<file path="src/rtl/window_motor_drv.sv">
// Power-window motor driver: dead-time sequenced open/close with limit and dual-limit fault handling.
// Optional motion timeout fault enabled by defining WINDOW_MOTOR_TIMEOUT_EN.
module window_motor_drv #(
    parameter int DEAD_CYCLES    = 4,
    parameter int TIMEOUT_CYCLES = 1000
) (
    input  logic CLK,
    input  logic RST,
    input  logic OPEN_CW,
    input  logic CLOSE_CW,
    input  logic LIM_OPEN,
    input  logic LIM_CLOSED,
    output logic MOTOR_UP,
    output logic MOTOR_DN,
    output logic BUSY,
    output logic FAULT
);

    localparam int CMAX = (DEAD_CYCLES > TIMEOUT_CYCLES) ? DEAD_CYCLES : TIMEOUT_CYCLES;
    localparam int CW   = $clog2(CMAX + 1);
    localparam logic [CW-1:0] DEAD_LAST = CW'(DEAD_CYCLES - 1);
    localparam logic [CW-1:0] CNT_SAT   = CW'(CMAX);
`ifdef WINDOW_MOTOR_TIMEOUT_EN
    localparam logic [CW-1:0] TO_LAST   = CW'(TIMEOUT_CYCLES - 1);
`endif

    typedef enum logic [2:0] {
        S_IDLE    = 3'd0,
        S_DEAD    = 3'd1,
        S_OPENING = 3'd2,
        S_CLOSING = 3'd3,
        S_FAULT   = 3'd4
    } state_e;

    state_e          state_q, state_d;
    logic            dir_up_q, dir_up_d;
    logic [CW-1:0]   cnt_q, cnt_d;
    logic            up_q, dn_q, busy_q, fault_q;
    logic            up_d, dn_d, busy_d, fault_d;

    logic open_req, close_req, dual_lim;
    assign open_req  = OPEN_CW & ~CLOSE_CW;
    assign close_req = CLOSE_CW & ~OPEN_CW;
    assign dual_lim  = LIM_OPEN & LIM_CLOSED;

    always_ff @(posedge CLK or negedge RST) begin
        if (!RST) begin
            state_q  <= S_IDLE;
            dir_up_q <= 1'b1;
            cnt_q    <= '0;
            up_q     <= 1'b0;
            dn_q     <= 1'b0;
            busy_q   <= 1'b0;
            fault_q  <= 1'b0;
        end else begin
            state_q  <= state_d;
            dir_up_q <= dir_up_d;
            cnt_q    <= cnt_d;
            up_q     <= up_d;
            dn_q     <= dn_d;
            busy_q   <= busy_d;
            fault_q  <= fault_d;
        end
    end

    always_comb begin
        state_d  = state_q;
        dir_up_d = dir_up_q;
        case (state_q)
            S_IDLE: begin
                if (open_req && !LIM_OPEN) begin
                    state_d  = S_DEAD;
                    dir_up_d = 1'b1;
                end else if (close_req && !LIM_CLOSED) begin
                    state_d  = S_DEAD;
                    dir_up_d = 1'b0;
                end
            end
            S_DEAD: begin
                if (cnt_q == DEAD_LAST)
                    state_d = dir_up_q ? S_OPENING : S_CLOSING;
            end
            S_OPENING: begin
                // Reversal wins over the limit reached in the same cycle.
                if (close_req && !LIM_CLOSED) begin
                    state_d  = S_DEAD;
                    dir_up_d = 1'b0;
                end else if (LIM_OPEN) begin
                    state_d = S_IDLE;
                end
`ifdef WINDOW_MOTOR_TIMEOUT_EN
                else if (cnt_q == TO_LAST) begin
                    state_d = S_FAULT;
                end
`endif
            end
            S_CLOSING: begin
                if (open_req && !LIM_OPEN) begin
                    state_d  = S_DEAD;
                    dir_up_d = 1'b1;
                end else if (LIM_CLOSED) begin
                    state_d = S_IDLE;
                end
`ifdef WINDOW_MOTOR_TIMEOUT_EN
                else if (cnt_q == TO_LAST) begin
                    state_d = S_FAULT;
                end
`endif
            end
            S_FAULT: state_d = S_FAULT;
            default: state_d = S_IDLE;
        endcase
        if (state_q != S_FAULT && dual_lim)
            state_d = S_FAULT;
        // Counter restarts on each state entry and saturates instead of wrapping.
        if (state_d != state_q)
            cnt_d = '0;
        else if (cnt_q == CNT_SAT)
            cnt_d = cnt_q;
        else
            cnt_d = cnt_q + CW'(1);
    end

    always_comb begin
        up_d    = 1'b0;
        dn_d    = 1'b0;
        busy_d  = 1'b0;
        fault_d = 1'b0;
        case (state_d)
            S_DEAD:    busy_d = 1'b1;
            S_OPENING: begin up_d = 1'b1; busy_d = 1'b1; end
            S_CLOSING: begin dn_d = 1'b1; busy_d = 1'b1; end
            S_FAULT:   fault_d = 1'b1;
            default:   ;
        endcase
    end

    assign MOTOR_UP = up_q;
    assign MOTOR_DN = dn_q;
    assign BUSY     = busy_q;
    assign FAULT    = fault_q;

endmodule

</file>
<file path="config.mk">
export PLATFORM = ihp-sg13g2
export DESIGN_NAME = window_motor_drv
export DESIGN_NICKNAME = d
export VERILOG_FILES = /design/src/rtl/window_motor_drv.sv
export SDC_FILE = /design/constraint.sdc
export NUM_CORES = 1
export LEC_CHECK = 0
export BUFFER_PORTS_ARGS = -buffer_cell sg13g2_buf_2
export CAP_MARGIN = 20
export CORE_AREA = 18 18 81 84
export DETAILED_ROUTE_END_ITERATION = 8
export DIE_AREA = 0 0 99 102
export SYNTH_ARGS = -nofsm -noshare
export SYNTH_HDL_FRONTEND = slang
export SYNTH_SLANG_ARGS = --single-unit
</file>
<file path="constraint.sdc">
create_clock -name CLK -period 1.6 [get_ports CLK]
set_clock_uncertainty 0.05 [all_clocks]
set_input_delay 0.24 -clock CLK [delete_from_list [all_inputs] [get_ports CLK]]
set_output_delay 0.24 -clock CLK [all_outputs]
set_load 0.03 [all_outputs]
</file>
==> flow_metrics.py, run 1 <==
metrics = {
    "layout": {
        "syn_to_final_growth_pct": 10.00,
        "nNetsFinal": 132,
        "drive_above_1_share": 0.1339,
        "antenna_cells": 0,
    },
    "outcome": {
        "run_status": "complete, no violations",
    },
    "flow_run": {
        "drv_cap": 0,
    },
    "clock_tree": {
        "postCtsSetupBuffers": 0,
        "clock_latency_ns": 0.19,
        "clk_pin_slew_ns": 0.06,
        "ctsHoldBuffers": 0,
        "numCtsBuffers": 5,
        "cts_root_buf": "buf_2",
        "cts.sinks": 17,
        "ctsResizeCount": 0,
        "cts_tree": "done",
        "clock_path_buffers": 2,
        "htreeDepth": 2,
    },
    "setup_path": {
        "r2r_slack_ns": 0.24,
        "crit_buf_inv": 1,
        "slowest_delay_ns": 0.22,
        "cp.required_ns": 1.62,
        "critPathLaunchType": "flop",
        "crit_path_cell_trace": "or4_1 > nor4_2 > nand4_1 > a21oi_2 > buf_1 > nor4_1",
        "r2r_cells": 6,
        "rr_endpoint": "cnt_q[0]$_DFFE_PN0P_",
        "crit_type": "reg -> reg",
        "cp_top_family": "simple AND/OR/NAND/NOR gates",
        "crit_slowest_cell": "or4_1",
        "arrival_ns": 1.38,
        "end_kind": "flop",
        "path_max_fanout": 8,
        "rr_startpoint": "cnt_q[3]$_DFFE_PN0P_",
        "crit_start": "cnt_q[3]$_DFFE_PN0P_",
    },
    "drt": {
        "vias_per_cell": 6.307,
        "routed-via-count": 801,
        "drt_iter0_drc": 52,
        "drt-pass1-iter-count": 4,
        "wl_um": 2736,
        "wl_per_cell_um": 21.54,
        "antenna_left": 0,
        "wl_metal2_um": 1527,
        "wl_metal3_um": 1181,
        "drcViolationCount": 0,
        "dr_wl_metal4_um": 28,
    },
    "global_route": {
        "grtUsageTotal": 0.04318,
        "grt_pass1_vias": 791,
        "grt_max_degree": 9,
        "grt_first_pass_wirelength_um": 4658,
        "grt_antenna_before_repair": 0,
        "grt_remaining_overflow": 0,
    },
    "sta": {
        "period_minus_slack_ns": 1.363,
        "worst_pin_slew_ns": 0.2196,
        "drv_fanout": 0,
        "rsz0062_at_grt": "no",
        "relSlewSlack": 0.9124,
        "fin_crit_sh": 0.8520,
        "slew_violations": 0,
        "finalSetupViolCount": 0,
        "fmax_mhz": 733.6,
        "tns_ns": 0,
        "hold_viol": 0,
    },
    "floorplan": {
        "core_area_mm2": 0.004010,
        "start_util": 0.4253,
        "fp.dieArea_mm2": 0.01010,
        "die_h_um": 102,
        "num_rows": 17,
        "pin_count": 10,
        "die_w_um": 99,
        "tapCellCount": 0,
    },
    "synthesis": {
        "synth_cell_types": 26,
        "synth_fp_nets": 112,
        "postSynthAreaPerCell_um2": 16.09,
        "synth_cells": 106,
        "ys_seq_area_frac": 0.4883,
        "synth_seq_cells": 17,
        "netlist_area_mm2": 0.001706,
        "yosysWarnings": 1,
    },
    "placed_design": {
        "place_hpwl_um": 2033,
        "gp_congestion": 0.4677,
        "port-buffer-count": 9,
    },
    "power": {
        "powerDensity_mw_per_mm2": 598.2,
        "max-vdd-ir-drop_v": 0.003006,
        "leakage_nw": 138.4,
        "p_total_mw": 1.122,
    },
    "worst_hold_path": {
        "hp-class": "in -> async",
    },
}
## kinds of logic after synthesis
group	Yosys count	synth area share
AO/OA/AOI/OAI	20	0.1159
AND/OR/NAND/NOR	51	0.2830
XOR/XNOR	10	0.08511
flip-flops	17	0.4883
buffers and inverters	8	0.02766
## metrics by stage
stage               area (µm²)  std cells  hold slack (ns)  utilization  setup slack [ns]
global route              1876        127           0.2049       0.4679            0.1031
floorplan                 1706        106           0.2265            -            0.4377
global placement          1814        119           0.2452       0.4525            0.2612
detailed placement        1814        119           0.2633       0.4525            0.2119
CTS                       1876        127           0.2262       0.4679            0.2462
finish                    1876        127           0.2243       0.4679            0.2369
## state kept, by name, summed over array words and instances (netlist names)
register	flops
FAULT	1
cnt_q	10
dir_up_q	1
BUSY	1
MOTOR_UP	1
MOTOR_DN	1
state_q	2
## power breakdown
group	internal [mW]	switching, mW	total [mW]
Combinational	0.0989	0.132	0.231
Clock	0.0676	0.0957	0.163
Sequential	0.677	0.0510	0.728
## worst max-delay path by stage
stage | cells past startpoint | end | slack (ns)
5_1_grt | 6 | cnt_q[0]$_DFFE_PN0P_ | 0.10
2_1_floorplan | 5 | cnt_q[0]$_DFFE_PN0P_ | 0.44
3_5_place_dp | 7 | cnt_q[0]$_DFFE_PN0P_ | 0.21
3_3_place_gp | 7 | cnt_q[0]$_DFFE_PN0P_ | 0.26
4_1_cts | 6 | cnt_q[0]$_DFFE_PN0P_ | 0.25
6_report | 6 | cnt_q[0]$_DFFE_PN0P_ | 0.24
## placed cells by master (no fill, tap or decap), types with 2 or more instances in the layout
master,synthesis,routed
nor4_1,2,2
dfrbpq_1,17,17
nor2b_1,2,2
nor2_1,5,5
nand4_1,3,3
nand3_1,2,2
inv_1,7,10
and2_1,4,4
xnor2_1,3,3
buf_1,0,5
or2_1,5,5
nor3_1,11,11
buf_2,1,14
nand2b_1,4,4
o21ai_1,9,9
xor2_1,7,7
a21oi_1,7,7
nand2_1,8,8
## metal layers
layer   GRT usage  vias up  share of wire
Metal4          0        0          0.010
Metal3    0.06392        8           0.43
Metal5          0        -              0
Metal2     0.1138      371           0.56
Metal1          -      422              -
## final cells by class
cell class | count | area [µm²]
fillers | 253 | 2134
flip-flops and latches | 17 | 832.8
multi-input cells | 81 | 825.6
repair buffers | 14 | 117.9
clock buffers | 5 | 45.36
inverters | 7 | 38.10
clock inverters | 3 | 16.33
## synth_stat cells
library cell	count	area [µm²]
or2_1	5	45.36
buf_2	1	9.072
or3_1	1	12.70
inv_1	7	38.10
a22oi_1	1	10.85
nor4_2	1	21.77
nor3_1	11	99.79
a21o_1	1	12.70
nor3_2	1	16.33
nor2_1	5	36.29
nand2b_1	4	36.29
nor2b_1	2	18.14
a21oi_1	7	63.50
nand4_1	3	32.66
a221oi_1	1	14.52
nor4_1	2	21.77
nand2_1	8	58.06
or4_1	1	14.52
xnor2_1	3	43.55
o21ai_1	9	81.65
xor2_1	7	101.6
nand3_1	2	18.14
dfrbpq_1	17	832.8
and4_1	1	14.52
a21oi_2	1	14.52
and2_1	4	36.29
Note: power is estimated with default switching activity, not from simulation.
==> run 2: changes to the inputs <==
--- a/config.mk
+++ b/config.mk
@@ -5,11 +5,14 @@
 export SDC_FILE = /design/constraint.sdc
 export NUM_CORES = 1
 export LEC_CHECK = 0
+export ABC_AREA = 1
 export BUFFER_PORTS_ARGS = -buffer_cell sg13g2_buf_2
 export CAP_MARGIN = 20
 export CORE_AREA = 18 18 81 84
 export DETAILED_ROUTE_END_ITERATION = 8
 export DIE_AREA = 0 0 99 102
+export PLACE_DENSITY = 0.66
 export SYNTH_ARGS = -nofsm -noshare
 export SYNTH_HDL_FRONTEND = slang
 export SYNTH_SLANG_ARGS = --single-unit
+export TNS_END_PERCENT = 5
==> run 2 against run 1 <==
Sequential share of layout area decreased by 1.8 points. Area after synthesis increased by 5.2%. Worst setup slack got worse by 0.013 ns. Wire length decreased by 8.4%. Synthesized cell count increased by 12%. Combinational power increased by 22%. Critical path depth increased by 3. Worst hold slack got worse by 0.022 ns.
==> flow_metrics.py, run 2 <==
metrics = {
    "clock_tree": {
        "clock_path_buffers": 2,
        "cts_root_buf": "buf_2",
        "ctsHoldBuffers": 0,
        "clk_pin_slew_ns": 0.06,
        "cts.sinks": 17,
        "ctsResizeCount": 0,
        "numCtsBuffers": 5,
        "cts_tree": "done",
        "clock_latency_ns": 0.19,
        "htreeDepth": 2,
        "postCtsSetupBuffers": 0,
    },
    "sta": {
        "timing.final.ws_setup_ns": 0.2234,
        "relSlewSlack": 0.9204,
        "drv_fanout": 0,
        "period_minus_slack_ns": 1.377,
        "rsz0062_at_grt": "no",
        "finalSetupViolCount": 0,
        "fmax_mhz": 726.4,
        "holdWs_ns": 0.2020,
        "worst_pin_slew_ns": 0.1996,
        "slew_violations": 0,
        "tns_ns": 0,
        "fin_crit_sh": 0.8604,
        "hold_viol": 0,
    },
    "layout": {
        "multi_input_area_um2": 843.7,
        "antenna_cells": 0,
        "layout.cells.non_filler": 139,
        "largest_reg_flops": 10,
        "seq_area_um2": 832.8,
        "fin_area_mm2": 0.001956,
        "top_regs": "cnt_q: 10 flops, state_q: 2 flops",
        "largest-register": "cnt_q",
        "fin_util": 0.4878,
        "syn_to_final_growth_pct": 8.999,
        "layout_common_cells": "inv_1, dfrbpq_1, nand2_1",
        "nNetsFinal": 144,
        "nFillCells": 244,
        "drive_above_1_share": 0.2878,
        "layout_commonest_cell": "inv_1",
    },
    "global_route": {
        "grtUsageTotal": 0.03974,
        "grt_remaining_overflow": 0,
        "grt_antenna_before_repair": 0,
        "grt_first_pass_wirelength_um": 4240,
        "grt_max_degree": 9,
        "grt_pass1_vias": 779,
    },
    "synthesis": {
        "synth_fp_nets": 125,
        "yosys.area.top_type": "dfrbpq_1",
        "synth_top_area_share": 0.4641,
        "ys_top_cells_by_area": "dfrbpq_1, nor3_2, nand2_1",
        "postSynthAreaPerCell_um2": 15.08,
        "synth_cells": 119,
        "ys.flop_type": "dfrbpq_1",
        "yosysWarnings": 1,
        "ys_seq_area_frac": 0.4641,
        "synthTopCellsByCount": "dfrbpq_1, nand2_1, nor2_1",
        "netlist_area_mm2": 0.001794,
        "synth_cell_types": 19,
        "synth_seq_cells": 17,
    },
    "setup_path": {
        "crit_slowest_cell": "dfrbpq_1",
        "critPathLaunchType": "flop",
        "end_kind": "flop",
        "r2r_slack_ns": 0.22,
        "slowest_delay_ns": 0.24,
        "crit_type": "reg -> reg",
        "cp.required_ns": 1.61,
        "cp_top_family": "simple AND/OR/NAND/NOR gates",
        "arrival_ns": 1.38,
        "crit_buf_inv": 2,
        "path_max_fanout": 8,
        "crit_path_cell_trace": "inv_1 > nor3_1 > nand3_1 > nand2_1 > nand2_2 > nand2_1 > nand3_1 > buf_2 > nor3_2",
    },
    "drt": {
        "drt-pass1-iter-count": 4,
        "vias_per_cell": 5.396,
        "antenna_left": 0,
        "drt_iter0_drc": 35,
        "routed-via-count": 750,
        "wl_um": 2505,
        "wl_per_cell_um": 18.02,
        "drcViolationCount": 0,
    },
    "floorplan": {
        "fp.dieArea_mm2": 0.01010,
        "die_w_um": 99,
        "core_area_mm2": 0.004010,
        "die_h_um": 102,
        "tapCellCount": 0,
        "num_rows": 17,
        "start_util": 0.4475,
        "pin_count": 10,
    },
    "flow_run": {
        "drv_cap": 0,
    },
    "placed_design": {
        "dp_cells": 131,
        "preCtsSetupSlack_ns": 0.2053,
        "place_hpwl_um": 2041,
        "postPlaceCellArea_mm2": 0.001894,
        "gp_congestion": 0.4611,
        "port-buffer-count": 9,
    },
    "outcome": {
        "run_status": "complete, no violations",
    },
    "power": {
        "powerDensity_mw_per_mm2": 586.4,
        "leakage_nw": 134.9,
        "max-vdd-ir-drop_v": 0.004017,
        "p_total_mw": 1.147,
    },
    "worst_hold_path": {
        "hp-class": "in -> async",
    },
}
==> run 2: cell count changes after synthesis, moves of 7 or more <==
cell	delta
nor2_1	+11
nand2_1	+9
nor3_1	-7
xor2_1	-7
inv_1	+8
nor3_2	+12
==> run 2: routing by layer <==
metal   GRT usage  part of all wire  wire, µm
Metal2    0.09920              0.54      1349
Metal3    0.06317              0.45      1118
Metal4          0             0.014        36
Metal5          0                 0         0
==> run 2: final timing paths <==
kind | startpoint | end | cells past startpoint
max in group asynchronous | RST | cnt_q[1]$_DFFE_PN0P_ | 2
setup reg to reg | state_q[0]$_DFF_PN0_ | cnt_q[0]$_DFFE_PN0P_ | 9
setup / recovery | state_q[0]$_DFF_PN0_ | cnt_q[0]$_DFFE_PN0P_ | 9
hold / removal | RST | dir_up_q$_DFFE_PN1P_ | 1
hold reg to reg | dir_up_q$_DFFE_PN1P_ | dir_up_q$_DFFE_PN1P_ | 2
min in group CLK | OPEN_CW | dir_up_q$_DFFE_PN1P_ | 4
==> run 2: final cells by class <==
class,count,area share
Timing Repair Buffer,13,0.05844
Sequential cell,17,0.4258
Clock inverter,3,0.008349
Multi-Input combinational cell,83,0.4314
Clock buffer,5,0.02319
Inverter,18,0.05288
==> run 2: logic make-up (layout without fill, tap and decap cells) <==
group / Yosys count / in the layout / share of synthesized area
simple gates: 68 / 68 / 0.3721
xor+xnor: 6 / 6 / 0.04853
flops: 17 / 17 / 0.4641
compound gates: 9 / 9 / 0.04952
buf+inv: 19 / 39 / 0.06572
==> run 2: report_power, final <==
group / switching, mW / internal, mW
registers: 0.0317 / 0.671
logic: 0.178 / 0.104
clock network: 0.0947 / 0.0675
total: 0.304 / 0.843
==> run 3: changes to the inputs <==
==> constraint.sdc (replaced) <==
create_clock -name CLK -period 1.4 [get_ports CLK]
set_clock_uncertainty 0.05 [all_clocks]
set_input_delay 0.21 -clock CLK [delete_from_list [all_inputs] [get_ports CLK]]
set_output_delay 0.21 -clock CLK [all_outputs]
set_load 0.03 [all_outputs]
==> run 3 against run 2 <==
Clock-buffer cell count stayed put. Cell count is 0.72% higher. Global-route usage is 0.42 points higher. Register-to-register slack worse by 0.05 ns. Wire length is 7.3% higher. Sequential share of layout area is 0.43 points lower. Sequential cell count stayed put. Worst setup slack worse by 0.053 ns. Sequential power is 15% higher. Combinational power is 19% higher. Non-clock buffer count is 1 higher. Critical endpoint is now cnt_q[1]$_DFFE_PN0P_. Largest power group unchanged.
==> flow_metrics.py, run 3 (synthesis results as in run 2) <==
metrics = {
    "drt": {
        "drt_iter0_drc": 22,
        "drt-pass1-iter-count": 4,
        "wl_metal3_um": 1133,
        "vias_per_cell": 5.429,
        "wl_um": 2689,
        "antenna_left": 0,
        "wl_per_cell_um": 19.21,
        "drcViolationCount": 0,
        "dr_wl_metal4_um": 38,
        "wl_metal2_um": 1517,
        "routed-via-count": 760,
    },
    "clock_tree": {
        "clock_latency_ns": 0.19,
        "ctsHoldBuffers": 0,
        "clock_path_buffers": 2,
        "numCtsBuffers": 5,
        "ctsResizeCount": 0,
        "clk_pin_slew_ns": 0.06,
        "cts_root_buf": "buf_2",
        "cts_tree": "done",
        "htreeDepth": 2,
        "postCtsSetupBuffers": 0,
        "cts.sinks": 17,
    },
    "floorplan": {
        "tapCellCount": 0,
        "fp.dieArea_mm2": 0.01010,
        "start_util": 0.4475,
        "pin_count": 10,
        "die_w_um": 99,
        "core_area_mm2": 0.004010,
        "die_h_um": 102,
        "num_rows": 17,
    },
    "setup_path": {
        "end_kind": "flop",
        "cp.required_ns": 1.41,
        "r2r_cells": 11,
        "path_max_fanout": 8,
        "r2r_slack_ns": 0.17,
        "arrival_ns": 1.24,
        "rr_startpoint": "state_q[0]$_DFF_PN0_",
        "critPathLaunchType": "flop",
        "rr_endpoint": "cnt_q[1]$_DFFE_PN0P_",
        "crit_type": "reg -> reg",
    },
    "layout": {
        "largest_reg_flops": 10,
        "fin_area_mm2": 0.001976,
        "largest-register": "cnt_q",
        "syn_to_final_growth_pct": 10.11,
        "top_regs": "cnt_q: 10 flops, state_q: 2 flops",
        "nNetsFinal": 145,
        "antenna_cells": 0,
        "drive_above_1_share": 0.2929,
        "fin_util": 0.4928,
        "layout_common_cells": "dfrbpq_1, nand2_1, inv_1",
    },
    "sta": {
        "fin_crit_sh": 0.8783,
        "drv_fanout": 0,
        "fmax_mhz": 813.3,
        "timing.final.ws_setup_ns": 0.1704,
        "slew_violations": 0,
        "period_minus_slack_ns": 1.230,
        "finalSetupViolCount": 0,
        "rsz0062_at_grt": "no",
        "tns_ns": 0,
        "relSlewSlack": 0.9337,
        "worst_pin_slew_ns": 0.1663,
        "hold_viol": 0,
    },
    "outcome": {
        "run_status": "complete, no violations",
    },
    "placed_design": {
        "preCtsSetupSlack_ns": 0.1316,
        "postPlaceCellArea_mm2": 0.001907,
        "place_hpwl_um": 2130,
        "port-buffer-count": 9,
        "gp_congestion": 0.4683,
    },
    "power": {
        "p_total_mw": 1.330,
        "leakage_nw": 135.0,
        "powerDensity_mw_per_mm2": 673.1,
        "max-vdd-ir-drop_v": 0.006509,
    },
    "flow_run": {
        "drv_cap": 0,
    },
    "global_route": {
        "grtUsageTotal": 0.04391,
        "grt_first_pass_wirelength_um": 4730,
        "grt_max_degree": 9,
        "grt_antenna_before_repair": 0,
        "grt_remaining_overflow": 0,
        "grt_pass1_vias": 839,
    },
    "worst_hold_path": {
        "hp-class": "in -> async",
    },
}
run 3: final cells by class:
class                           instances  area (µm²)
Fill cell                             247        2034
Multi-Input combinational cell         83       843.7
Sequential cell                        17       832.8
Timing Repair Buffer                   14       132.5
Inverter                               18       105.2
Clock buffer                            5       45.36
Clock inverter                          3       16.33
run 3: power breakdown:
| group | internal (mW) | switching [mW] |
|---|---|---|
| Clock | 0.0774 | 0.113 |
| Sequential | 0.766 | 0.0380 |
| Combinational | 0.132 | 0.203 |
| Total | 0.976 | 0.354 |
run 3: per-layer routing:
layer,track usage,part of all wire,vias up
Metal4,0,0.014,0
Metal2,0.1067,0.56,318
Metal1,-,-,432
Metal3,0.07209,0.42,10
Metal5,0,0,-
run 3: through the flow:
stage,hold WS [ns],cells
global placement,0.2448,132
detailed placement,0.2416,132
finish,0.2003,140
global route,0.1860,140
floorplan,0.2220,119
CTS,0.1975,140
run 3: critical path, cell delays in order (launching register included):
cell      delay, ns
dfrbpq_1       0.23
inv_1          0.08
nor2_1         0.09
nand2_1        0.06
nor2_1         0.06
nor2_1         0.04
nand2_1        0.06
nand2_2        0.08
nand2_1        0.05
nand3_1        0.10
buf_4          0.13
nor3_2         0.07
run 3: worst max path at each step:
| stage | to | cells after the start | from | slack, ns |
|---|---|---|---|---|
| global placement | cnt_q[4]$_DFFE_PN0P_ | 9 | LIM_CLOSED | 0.18 |
| finish | cnt_q[1]$_DFFE_PN0P_ | 11 | state_q[0]$_DFF_PN0_ | 0.17 |
| global route | cnt_q[4]$_DFFE_PN0P_ | 9 | FAULT$_DFF_PN0_ | 0.008 |
| floorplan | cnt_q[0]$_DFFE_PN0P_ | 9 | FAULT$_DFF_PN0_ | 0.25 |
| CTS | cnt_q[1]$_DFFE_PN0P_ | 11 | state_q[1]$_DFF_PN0_ | 0.11 |
| detailed placement | cnt_q[5]$_DFFE_PN0P_ | 11 | state_q[1]$_DFF_PN0_ | 0.13 |
